### src/rtl/pattern_pkg.sv
// Shared constants for the HUB75 test-pattern writer: pattern modes, FSM states
// and the colour-cycle step used by the solid-fill pattern.
package pattern_pkg;

  localparam logic [1:0] MODE_SOLID    = 2'd0;
  localparam logic [1:0] MODE_GRADIENT = 2'd1;
  localparam logic [1:0] MODE_CHECKER  = 2'd2;
  localparam logic [1:0] MODE_SCROLL   = 2'd3;

  typedef enum logic [1:0] {
    ST_IDLE = 2'd0,
    ST_FILL = 2'd1,
    ST_SWAP = 2'd2
  } state_e;

  // Solid colour sequence red -> green -> blue -> red.
  function automatic logic [1:0] next_colour(input logic [1:0] colour);
    return (colour == 2'd2) ? 2'd0 : colour + 2'd1;
  endfunction

endpackage

### src/rtl/pattern_pixel.sv
// Combinational pixel generator: maps (x, y, phase, colour cycle) to an {r,g,b}
// word for the selected pattern mode. The caller registers the result.
module pattern_pixel
  import pattern_pkg::*;
#(
  parameter int ADDR_W    = 12,
  parameter int COLS_LOG2 = 6,
  parameter int CH_W      = 4
) (
  input  logic [1:0]                  mode,
  input  logic [COLS_LOG2-1:0]        x,
  input  logic [ADDR_W-COLS_LOG2-1:0] y,
  input  logic [7:0]                  phase,
  input  logic [1:0]                  colour,
  output logic [3*CH_W-1:0]           pixel
);

  localparam int ROWS_LOG2 = ADDR_W - COLS_LOG2;
  localparam logic [CH_W-1:0] FULL = '1;
  localparam logic [CH_W-1:0] NONE = '0;

  logic [COLS_LOG2-1:0] p_cols;
  logic [COLS_LOG2-1:0] x_plus_p;
  logic [CH_W-1:0]      grad_r;
  logic [CH_W-1:0]      grad_g;

  // Phase arithmetic wraps at the column width so the checker scrolls seamlessly.
  assign p_cols   = COLS_LOG2'(phase);
  assign x_plus_p = x + p_cols;
  assign grad_r   = CH_W'(x >> (COLS_LOG2 - CH_W));
  assign grad_g   = CH_W'(y >> (ROWS_LOG2 - CH_W));

  always_comb begin
    pixel = '0;
    case (mode)
      MODE_SOLID: begin
        case (colour)
          2'd0:    pixel = {FULL, NONE, NONE};
          2'd1:    pixel = {NONE, FULL, NONE};
          default: pixel = {NONE, NONE, FULL};
        endcase
      end
      MODE_GRADIENT: pixel = {grad_r, grad_g, NONE};
      MODE_CHECKER: begin
        if (x_plus_p[3] ^ y[3]) pixel = '1;
      end
      default: begin
        if (x == p_cols) pixel = '1;
      end
    endcase
  end

endmodule

### src/rtl/pattern_writer.sv
// Fills the back bank of the double-buffered panel RAM with a generated pattern
// once per prescaler tick, then hands the bank to the driver via a swap handshake.
module pattern_writer
  import pattern_pkg::*;
#(
  parameter int ADDR_W    = 12,
  parameter int COLS_LOG2 = 6,
  parameter int CH_W      = 4,
  parameter int PRESCALE  = 375000
) (
  input  logic                i_clk,
  input  logic                i_reset,
  input  logic                i_enable,
  input  logic [1:0]          i_mode,
  input  logic                i_swap_ack,
  output logic [ADDR_W:0]     o_ram_w_addr,
  output logic [3*CH_W-1:0]   o_ram_w_data,
  output logic                o_ram_w_enable,
  output logic                o_bank,
  output logic                o_swap_req,
  output logic [7:0]          o_frame_count,
  output logic                o_busy,
  output logic                o_overrun
);

  localparam int PRE_W = $clog2(PRESCALE);
  localparam logic [PRE_W-1:0]  PRE_RELOAD = PRE_W'(PRESCALE - 1);
  localparam logic [ADDR_W-1:0] LAST_ADDR  = '1;

  state_e              state_q, state_d;
  logic [PRE_W-1:0]    presc_q, presc_d;
  logic [ADDR_W-1:0]   addr_q, addr_d;
  logic [1:0]          mode_q, mode_d;
  logic [7:0]          phase_q, phase_d;
  logic [1:0]          colour_q, colour_d;
  logic                bank_q, bank_d;
  logic                swap_req_q, swap_req_d;
  logic [7:0]          count_q, count_d;
  logic                overrun_q, overrun_d;
  logic                w_en_q, w_en_d;
  logic [ADDR_W:0]     w_addr_q, w_addr_d;
  logic [3*CH_W-1:0]   w_data_q, w_data_d;
  logic [3*CH_W-1:0]   pixel;

  logic tick, frame_start, ack_take;

  assign tick        = (presc_q == '0);
  assign frame_start = (state_q == ST_IDLE) && tick && i_enable;
  // Acks are only honoured once the request is visible, so an ack held high
  // early is taken on the first request cycle.
  assign ack_take    = (state_q == ST_SWAP) && swap_req_q && i_swap_ack;

  pattern_pixel #(
    .ADDR_W    (ADDR_W),
    .COLS_LOG2 (COLS_LOG2),
    .CH_W      (CH_W)
  ) u_pixel (
    .mode   (mode_q),
    .x      (addr_q[COLS_LOG2-1:0]),
    .y      (addr_q[ADDR_W-1:COLS_LOG2]),
    .phase  (phase_q),
    .colour (colour_q),
    .pixel  (pixel)
  );

  always_ff @(posedge i_clk) begin
    if (i_reset) state_q <= ST_IDLE;
    else         state_q <= state_d;
  end

  always_comb begin
    state_d = state_q;
    case (state_q)
      ST_IDLE: if (frame_start)          state_d = ST_FILL;
      ST_FILL: if (addr_q == LAST_ADDR)  state_d = ST_SWAP;
      ST_SWAP: if (ack_take)             state_d = ST_IDLE;
      default:                           state_d = ST_IDLE;
    endcase
  end

  always_comb begin
    presc_d    = tick ? PRE_RELOAD : presc_q - PRE_W'(1);
    mode_d     = frame_start ? i_mode : mode_q;
    addr_d     = (state_q == ST_FILL) ? addr_q + ADDR_W'(1) : '0;
    w_en_d     = (state_q == ST_FILL);
    w_addr_d   = (state_q == ST_FILL) ? {~bank_q, addr_q} : w_addr_q;
    w_data_d   = (state_q == ST_FILL) ? pixel : w_data_q;
    swap_req_d = (state_q == ST_SWAP) && !ack_take;
    overrun_d  = tick && (state_q != ST_IDLE);
    bank_d     = bank_q;
    count_d    = count_q;
    phase_d    = phase_q;
    colour_d   = colour_q;
    if (ack_take) begin
      bank_d   = ~bank_q;
      count_d  = count_q + 8'd1;
      phase_d  = phase_q + 8'd1;
      colour_d = next_colour(colour_q);
    end
  end

  always_ff @(posedge i_clk) begin
    if (i_reset) begin
      presc_q    <= PRE_RELOAD;
      addr_q     <= '0;
      mode_q     <= MODE_SOLID;
      phase_q    <= '0;
      colour_q   <= '0;
      bank_q     <= 1'b0;
      swap_req_q <= 1'b0;
      count_q    <= '0;
      overrun_q  <= 1'b0;
      w_en_q     <= 1'b0;
      w_addr_q   <= '0;
      w_data_q   <= '0;
    end else begin
      presc_q    <= presc_d;
      addr_q     <= addr_d;
      mode_q     <= mode_d;
      phase_q    <= phase_d;
      colour_q   <= colour_d;
      bank_q     <= bank_d;
      swap_req_q <= swap_req_d;
      count_q    <= count_d;
      overrun_q  <= overrun_d;
      w_en_q     <= w_en_d;
      w_addr_q   <= w_addr_d;
      w_data_q   <= w_data_d;
    end
  end

  assign o_ram_w_addr   = w_addr_q;
  assign o_ram_w_data   = w_data_q;
  assign o_ram_w_enable = w_en_q;
  assign o_bank         = bank_q;
  assign o_swap_req     = swap_req_q;
  assign o_frame_count  = count_q;
  assign o_busy         = (state_q != ST_IDLE);
  assign o_overrun      = overrun_q;

endmodule

### config.mk
export PLATFORM = ihp-sg13g2
export DESIGN_NAME = pattern_writer
export DESIGN_NICKNAME = d
export VERILOG_FILES = /design/src/rtl/pattern_pkg.sv /design/src/rtl/pattern_pixel.sv /design/src/rtl/pattern_writer.sv
export SDC_FILE = /design/constraint.sdc
export NUM_CORES = 1
export LEC_CHECK = 0
export BUFFER_PORTS_ARGS = -buffer_cell sg13g2_buf_4
export CORE_ASPECT_RATIO = 1.5
export CORE_MARGIN = 22
export CORE_UTILIZATION = 45
export CTS_CLUSTER_DIAMETER = 30
export CTS_CLUSTER_SIZE = 5
export DETAILED_ROUTE_END_ITERATION = 10
export PLACE_DENSITY = 0.67
export SETUP_SLACK_MARGIN = 0.1
export SYNTH_ARGS = -nofsm -noshare
export SYNTH_HDL_FRONTEND = slang
export SYNTH_SLANG_ARGS = --single-unit
### constraint.sdc
create_clock -name i_clk -period 1.1 [get_ports i_clk]
set_input_delay 0.22 -clock i_clk [delete_from_list [all_inputs] [get_ports i_clk]]
set_output_delay 0.22 -clock i_clk [all_outputs]
set_load 0.01 [all_outputs]
==> impl_metrics.toml, run 1 <==
[timing]
relSlewSlack_pct = 88.5
setup_viol = 8
tns_ns = -0.226
maxSlewViolCount = 0
fin_skew_ns = 0.00518
fin_crit_sh_pct = 104
setup_ws_ns = -0.0439
hold_viol_final = 0
layout_min_cycle_time_ns = 1.14
max_freq_ghz = 0.874
drv_fanout = 1
max_slew.worst_pin.slew_ns = 0.288
grt_setup_unrepaired = "true"

[die]
taps = 0
start_util_pct = 45.6
core_area_mm2 = 0.0146
ios = 44
die_y_um = 193
die_area_mm2 = 0.0277
die_w_um = 143
rows = 39

[clocking]
ctsLongestPathBuffers = 2
ctsHtreeMaxLevel = 4
numCtsBuffers = 17
clock-sinks = 77
root_buffer = "buf_8"
clk_latency_ns = 0.29
clk_pin_slew_ns = 0.03
cts_tree = "built"
cts.hold.buffers_added = 0

[setup_path]
cp_max_fo = 7
worst-r2r-cell-count = 6
r2r_end = "presc_q[16]$_SDFF_PP1_"
crit_start = "presc_q[4]$_SDFF_PP1_"
max_stage_delay_ns = 0.27
slowest_stage = "or4_2"
crit_required_ns = 1.28
path_common_cell = "or3_1"
r2r_start = "presc_q[4]$_SDFF_PP1_"
crit_chain = "or4_2 > or3_1 > buf_8 > nor3_2 > nor2b_2 > or3_1"
rrSetupSlack_ns = -0.04
endpoint_kind = "flop"
arrival_ns = 1.32
crit_path_start_kind = "flop"
crit_family = "simple AND/OR/NAND/NOR gates"
crit_type = "flop to flop"
critical_path_buf_inv_count = 1

[global_route]
antenna_found_initial = 0
grt_overflow = 0
grt_pass1_vias = 3033
grt_pass1_wl_um = 19300
grtUsageTotal_pct = 6.35
grt_max_degree = 17

[route]
drt_iter0_markers = 141
drt-vias-per-instance = 5.09
dr_wl_metal4_um = 282
drtAntennaViolNets = 0
firstDrtPassIters = 4
wl_per_cell_um = 20.8
num_vias = 2974
wl_metal2_um = 7600
wl_metal3_um = 4280
wirelength_um = 12200
post-route-drc-count = 0

[worst_hold_path]
hp-class = "input pin to flop"
whs_path_depth = 2
holdPathEnd = "presc_q[13]$_SDFF_PP1_"
worstHoldStart = "i_reset"

[outcome]
run_status = "finished, violations left"
violations = "fanout limit, setup timing"

[layout]
area_growth_syn_to_layout_pct = 41.9
fillers = 749
fin_util_pct = 64.7
antenna-diode-count = 0
drive_above_1_share_pct = 27.1
finalNetCount = 589

[synthesis]
ys_ff_latch = 77
synth_top_area_share_pct = 56.5
syn_area_mm2 = 0.00668
ys_warn_count = 1
yosys_most_used_dff = "dfrbpq_1"
syn_avg_cell_area_um2 = 18.0
synth.most_common_cell = "dfrbpq_1"
synth_cells = 372
seq_area_frac_synth_pct = 56.5
synthTopCellsByArea = "dfrbpq_1, nand2_1, a21oi_1"
synth_top_area_cell = "dfrbpq_1"
yosys-top-cells-count = "dfrbpq_1, nand2_1, nor2_1"
synthDistinctLibCells = 34

[placed_design]
gp_congestion = 0.497
dpl.hpwl_um = 9270
port_buffers = 43

[power]
peakVddDrop_v = 0.00671
leakage_nw = 384
power_density_mw_per_mm2 = 729

[job]
cap_violations = 0
[layout by cell type, fill, tap and decap left out, drive strengths merged, types with 11 or more instances in the layout]
cell / Yosys / final
nor2b: 12 / 12
inv: 9 / 12
xnor2: 21 / 21
nor2: 42 / 42
xor2: 19 / 19
dfrbpq: 77 / 77
nand2: 50 / 50
nand3: 11 / 11
a21oi: 36 / 36
tiehi: 1 / 77
nor3: 11 / 11
o21ai: 19 / 19
buf: 21 / 154
[power breakdown]
part           internal, mW  total [mW]  switching [mW]
Combinational        0.0236      0.0894          0.0657
Clock                  2.18        3.07           0.892
Sequential             3.75        3.75         0.00229
[cells by family after synthesis]
| kind of cell | share of synthesized area (%) |
|---|---|
| buf+inv | 4.21 |
| flops | 56.5 |
| compound gates | 8.50 |
| other cells | 0.109 |
| xor+xnor | 8.69 |
| simple gates | 22.0 |
[how the worst max path moves through the flow]
stage	endpoint	slack (ns)	depth (start not counted)
floorplan	presc_q[12]$_SDFF_PP1_	-0.007	7
finish	presc_q[16]$_SDFF_PP1_	-0.04	6
global route	presc_q[16]$_SDFF_PP1_	-0.1	6
global placement	phase_q[5]$_SDFFE_PP0P_	-0.06	7
detailed placement	phase_q[3]$_SDFFE_PP0P_	-0.09	8
CTS	presc_q[16]$_SDFF_PP1_	-0.04	6
[stage by stage]
stage          hold slack [ns]  setup WS [ns]  power (mW)  area (um^2)  cells
2_1_floorplan            0.265       -0.00732        3.84         7260    448
3_3_place_gp             0.294        -0.0553        3.86         8170    538
3_5_place_dp             0.297        -0.0869        3.86         8170    538
4_1_cts                 0.0952        -0.0407        6.96         9280    576
5_1_grt                 0.0806        -0.0967        7.10         9480    584
6_report                 0.108        -0.0439        6.91         9480    584
[per-layer routing]
layer	global-route usage (%)	part of all wire, %	vias up
Metal1	-	-	1653
Metal2	18.6	62	1281
Metal3	8.00	35	40
Metal4	0.0679	2.3	0
Metal5	0	0	-
[registers in the layout, indices dropped and copies added (netlist names), 2 cells and up]
register	flops
phase_q	6
addr_q	12
colour_q	2
o_ram_w_addr	13
presc_q	19
mode_q	2
state_q	2
o_ram_w_data	9
o_frame_count	8
[final cells by class]
| cell class | instances | area [um^2] | area share (%) |
|---|---|---|---|
| clock buffer | 17 | 749 | 7.90 |
| multi-input combinational | 264 | 2820 | 29.8 |
| timing repair buffer | 137 | 1480 | 15.6 |
| inverter | 9 | 52.6 | 0.555 |
| sequential | 77 | 3800 | 40.1 |
| clock inverter | 3 | 16.3 | 0.172 |
| tie | 77 | 559 | 5.89 |
[what timing repair did]
item,4_1_cts,5_1_grt
gates resized for setup,52,29
pin swaps,30,18
endpoints found under the setup margin,53,60
setup buffers,18,8
gates cloned,0,0
(Power assumes the default switching activity.)
==> inputs of run 2 (changes only) <==
ABC_CLOCK_PERIOD_IN_PS = 1000   (was default)
BUFFER_PORTS_ARGS = -buffer_cell sg13g2_buf_2   (was -buffer_cell sg13g2_buf_4)
clock period = 1 ns   (was 1.1 ns; I/O delays follow)
==> impl_metrics.toml, run 2 (same netlist as run 1, synthesis figures left out) <==
[clocking]
ctsHtreeMaxLevel = 4
cts.hold.buffers_added = 0
ctsLongestPathBuffers = 2
clk_latency_ns = 0.30
numCtsBuffers = 17
cts_tree = "built"
clk_pin_slew_ns = 0.03
clock-sinks = 77
root_buffer = "buf_8"

[setup_path]
crit_path_start_kind = "flop"
worst-r2r-cell-count = 6
cp-endpoint = "presc_q[16]$_SDFF_PP1_"
r2r_end = "presc_q[16]$_SDFF_PP1_"
cp_max_fo = 7
arrival_ns = 1.30
crit_required_ns = 1.18
crit_type = "flop to flop"
endpoint_kind = "flop"
rrSetupSlack_ns = -0.12
crit_start = "presc_q[4]$_SDFF_PP1_"
r2r_start = "presc_q[4]$_SDFF_PP1_"

[route]
wl_metal2_um = 8050
firstDrtPassIters = 4
dr_wl_metal4_um = 283
wl_metal3_um = 4290
wirelength_um = 12600
drt_iter0_markers = 178
wl_per_cell_um = 20.3
post-route-drc-count = 0
drt-vias-per-instance = 4.97
drtAntennaViolNets = 0
num_vias = 3099

[layout]
finalNetCount = 618
drive_above_1_share_pct = 27.8
fin_area_mm2 = 0.00974
area_growth_syn_to_layout_pct = 45.8
largest_reg_flops = 19
regMostFlops = "presc_q"
layout_common_cells = "buf_1, tiehi, dfrbpq_1"
final_common_cell = "buf_1"
antenna-diode-count = 0

[die]
start_util_pct = 45.6
die_y_um = 193
die_area_mm2 = 0.0277
die_w_um = 143
rows = 39
taps = 0
ios = 44
core_area_mm2 = 0.0146

[timing]
layout_min_cycle_time_ns = 1.12
drv_fanout = 1
fin_crit_sh_pct = 112
max_slew.worst_pin.slew_ns = 0.300
fin_skew_ns = 0.0155
max_freq_ghz = 0.892
relSlewSlack_pct = 88.0
grt_setup_unrepaired = "true"
setup_viol = 35
maxSlewViolCount = 0
hold_viol_final = 0
setup_ws_ns = -0.122

[placed_design]
dpl.hpwl_um = 9400
dpl_cell_area_mm2 = 0.00822
gp_congestion = 0.497
preCtsSetupSlack_ns = -0.126
port_buffers = 43

[global_route]
grt_overflow = 0
grtUsageTotal_pct = 6.52
grt_pass1_vias = 3158
grt_max_degree = 17
grt_pass1_wl_um = 19500
antenna_found_initial = 0

[outcome]
violations = "fanout limit, setup timing"
run_status = "finished, violations left"

[power]
peakVddDrop_v = 0.00602
power_density_mw_per_mm2 = 796
leakage_nw = 373

[worst_hold_path]
hp-class = "input pin to flop"

[job]
cap_violations = 0
run 2: cell count changes in the layout (fill, tap and decap cells not counted), sizes merged:
cell and change:
buf +39
run 2: through the flow:
step	setup TNS (ns)	std cells	util [%]	hold slack [ns]	total power [mW]
4_1_cts	-1.93	614	63.9	0.0733	7.80
2_1_floorplan	-1.25	448	-	0.265	4.22
5_1_grt	-5.58	623	66.5	0.0786	7.96
3_5_place_dp	-1.87	567	56.1	0.293	4.25
3_3_place_gp	-1.13	567	56.1	0.290	4.25
6_report	-2.39	623	66.5	0.0913	7.75
run 2: how the worst min path moves through the flow:
stage | start | endpoint | slack (ns) | depth (start not counted)
floorplan | presc_q[0]$_SDFF_PP1_ | presc_q[0]$_SDFF_PP1_ | 0.26 | 1
global placement | o_ram_w_addr[10]$_SDFFE_PP0P_ | o_ram_w_addr[10]$_SDFFE_PP0P_ | 0.29 | 2
detailed placement | o_ram_w_addr[4]$_SDFFE_PP0P_ | o_ram_w_addr[4]$_SDFFE_PP0P_ | 0.29 | 2
CTS | i_mode[1] | mode_q[1]$_SDFFE_PP0P_ | 0.07 | 3
global route | i_mode[1] | mode_q[1]$_SDFFE_PP0P_ | 0.08 | 3
finish | i_mode[1] | mode_q[1]$_SDFFE_PP0P_ | 0.09 | 3
run 2: layout make-up:
class                      count  area, um^2
fill                         725        4910
sequential                    77        3800
multi-input combinational    264        2830
timing repair buffer         166        1660
clock buffer                  27         822
tie                           77         559
inverter                       9        54.4
clock inverter                 3        16.3
run 2: report_power, final:
group / total, mW / internal (mW) / switching (mW)
registers: 4.13 / 4.12 / 0.00279
logic: 0.0991 / 0.0233 / 0.0757
clock network: 3.53 / 2.51 / 1.02
run 2: what timing repair did:
item	in CTS	in global routing
setup buffers	17	9
endpoints found under the setup margin	64	75
pin swaps	25	23
gates resized for setup	44	46
run 2: worst max-delay path: stages, from the launching register on:
cell and delay, ns:
dfrbpq_2 0.18, or4_2 0.26, or3_1 0.16, buf_8 0.09
nor3_2 0.08, nor2b_2 0.14, or3_1 0.09
run 2: layer usage:
metal	part of all wire (%)	GRT usage (%)
Metal4	2.2	0.187
Metal2	64	18.5
Metal5	0	0
Metal3	34	8.61
==> inputs of run 3 (changes only) <==
ABC_AREA = 1   (was default)
CORE_UTILIZATION = 40   (was 45)
PLACE_DENSITY = 0.61   (was 0.67)
==> impl_metrics.toml, run 3 <==
[outcome]
run_status = "finished, violations left"
violations = "fanout limit, setup timing"

[layout]
drive_above_1_share_pct = 34.8
area_growth_syn_to_layout_pct = 64.4
final_common_cell = "buf_1"
regMostFlops = "presc_q"
layout_common_cells = "buf_1, tiehi, buf_2"
finalNetCount = 692
largest_reg_flops = 19
antenna-diode-count = 0
fin_area_mm2 = 0.0103

[power]
combPwrFrac_pct = 1.7
p_seq_share_pct = 53.1
clockPowerShare_pct = 45.2
leakage_nw = 407
p_int_mw = 6.66
switching_power_mw = 1.10
swShare_pct = 14.2
peakVddDrop_v = 0.00978
power_mw = 7.76
power_density_mw_per_mm2 = 752

[global_route]
grt_overflow = 0
grt_max_degree = 17
antenna_found_initial = 0
grtUsageTotal_pct = 6.48
grt_pass1_wl_um = 20600
grt_pass1_vias = 3343

[timing]
relSlewSlack_pct = 90.8
max_slew.worst_pin.slew_ns = 0.231
max_freq_ghz = 0.653
layout_min_cycle_time_ns = 1.53
setup_ws_ns = -0.530
hold_viol_final = 0
maxSlewViolCount = 0
fin_crit_sh_pct = 153
fin_skew_ns = 0.00287
hold_ws_ns = 0.0833
setup_viol = 55
grt_setup_unrepaired = "true"
drv_fanout = 1

[synthesis]
synth_top_area_cell = "dfrbpq_1"
seq_area_frac_synth_pct = 60.1
yosys_most_used_dff = "dfrbpq_1"
synth_top_area_share_pct = 60.1
syn_avg_cell_area_um2 = 16.2
ys_warn_count = 1
synthTopCellsByArea = "dfrbpq_1, a21oi_1, nand2_1"
synth.most_common_cell = "dfrbpq_1"
synthDistinctLibCells = 23
syn_area_mm2 = 0.00628
synth_cells = 388
ys_ff_latch = 77
yosys-top-cells-count = "dfrbpq_1, inv_1, nand2_1, nor2_1, a21oi_1"

[route]
post-route-drc-count = 0
wl_metal2_um = 8440
topRoutingLayerUsed = "Metal4"
drtAntennaViolNets = 0
wirelength_um = 13600
wl_per_cell_um = 19.6
dr_wl_metal4_um = 430
drt_iter0_markers = 150
num_vias = 3453
wl_metal3_um = 4720
firstDrtPassIters = 4
drt-vias-per-instance = 4.97

[setup_path]
r2r_start = "presc_q[1]$_SDFF_PP1_"
crit_type = "flop to flop"
max_stage_delay_ns = 0.18
arrival_ns = 1.70
r2r_end = "mode_q[0]$_SDFFE_PP0P_"
cp_max_fo = 4
crit_required_ns = 1.17
worst-r2r-cell-count = 11
crit_chain = "nor2_2 > nand4_1 > nor3_2 > nand3_1 > nor3_2 > nand3_1 > nor3_2 > nand3_1 > nand2_1 > nand2_2 > nor2b_1"
cp-endpoint = "mode_q[0]$_SDFFE_PP0P_"
crit_path_start_kind = "flop"
crit_start = "presc_q[1]$_SDFF_PP1_"
endpoint_kind = "flop"
slowest_stage = "dfrbpq_2"
rrSetupSlack_ns = -0.53

[clocking]
cts.hold.buffers_added = 0
clk_latency_ns = 0.30
ctsHtreeMaxLevel = 4
clock-sinks = 77
ctsLongestPathBuffers = 2
cts_tree = "built"
root_buffer = "buf_8"
clk_pin_slew_ns = 0.03
numCtsBuffers = 17

[die]
rows = 40
taps = 0
ios = 44
start_util_pct = 40.6
die_y_um = 197
die_area_mm2 = 0.0289
die_w_um = 146
core_area_mm2 = 0.0155

[placed_design]
gp_congestion = 0.502
preCtsSetupSlack_ns = -0.491
port_buffers = 43
dpl.hpwl_um = 9510
dpl_cell_area_mm2 = 0.00813

[worst_hold_path]
hp-class = "input pin to flop"
whs_path_depth = 2

[job]
cap_violations = 0
-- run 3: layout make-up --
| cell class | count | area [um^2] |
|---|---|---|
| fillers | 744 | 5130 |
| flip-flops and latches | 77 | 3790 |
| multi-input cells | 240 | 2520 |
| repair buffers | 217 | 2270 |
| clock buffers | 25 | 807 |
| tie cells | 77 | 559 |
| inverters | 56 | 368 |
| clock inverters | 3 | 16.3 |
-- run 3: worst min path at each step --
stage	from	end	slack, ns
finish	i_reset	state_q[0]$_SDFFE_PP0P_	0.08
CTS	i_reset	state_q[0]$_SDFFE_PP0P_	0.07
detailed placement	o_frame_count[7]$_SDFFE_PP0P_	o_frame_count[7]$_SDFFE_PP0P_	0.28
global placement	o_frame_count[7]$_SDFFE_PP0P_	o_frame_count[7]$_SDFFE_PP0P_	0.28
global route	i_reset	state_q[0]$_SDFFE_PP0P_	0.07
floorplan	presc_q[0]$_SDFF_PP1_	presc_q[0]$_SDFF_PP1_	0.27
-- run 3: stage by stage --
| stage | instances | utilization (%) | setup TNS, ns |
|---|---|---|---|
| 2_1_floorplan | 464 | - | -13.35 |
| 3_3_place_gp | 600 | 52.6 | -11.51 |
| 3_5_place_dp | 600 | 52.6 | -13.23 |
| 4_1_cts | 679 | 62.9 | -13.20 |
| 5_1_grt | 695 | 66.8 | -21.91 |
| 6_report | 695 | 66.8 | -16.77 |
-- run 3: worst max-delay path, delay by kind of cell, from the launching register on --
kind | cells | cell delay [ns]
simple gates | 11 | 1.23
flops | 1 | 0.18
-- run 3: repair_timing --
item	4_1_cts	5_1_grt
setup buffers	51	16
pin swaps	30	22
resized for setup	79	70
setup endpoints to repair	72	82
-- run 3: cells by family after synthesis --
group	share of synthesized area, %
AOI/OAI and AO/OA	11.4
xor gates and xnor gates	0.693
buffers and inverters	6.56
DFF	60.1
other	0.116
and+or+nand+nor	21.1
-- run 3: power by group through the flow --
stage               Sequential [mW]  Clock [mW]  Combinational (mW)
floorplan                      4.16           0              0.0593
global placement               4.16           0               0.103
detailed placement             4.16           0               0.103
CTS                            4.12        3.57               0.118
global route                   4.12        3.69               0.148
finish                         4.12        3.51               0.133
-- run 3: metal layers --
metal | vias to the layer above | GRT usage (%)
Metal1 | 1862 | -
Metal2 | 1504 | 19.1
Metal3 | 87 | 8.10
Metal4 | 0 | 0.209
Metal5 | - | 0
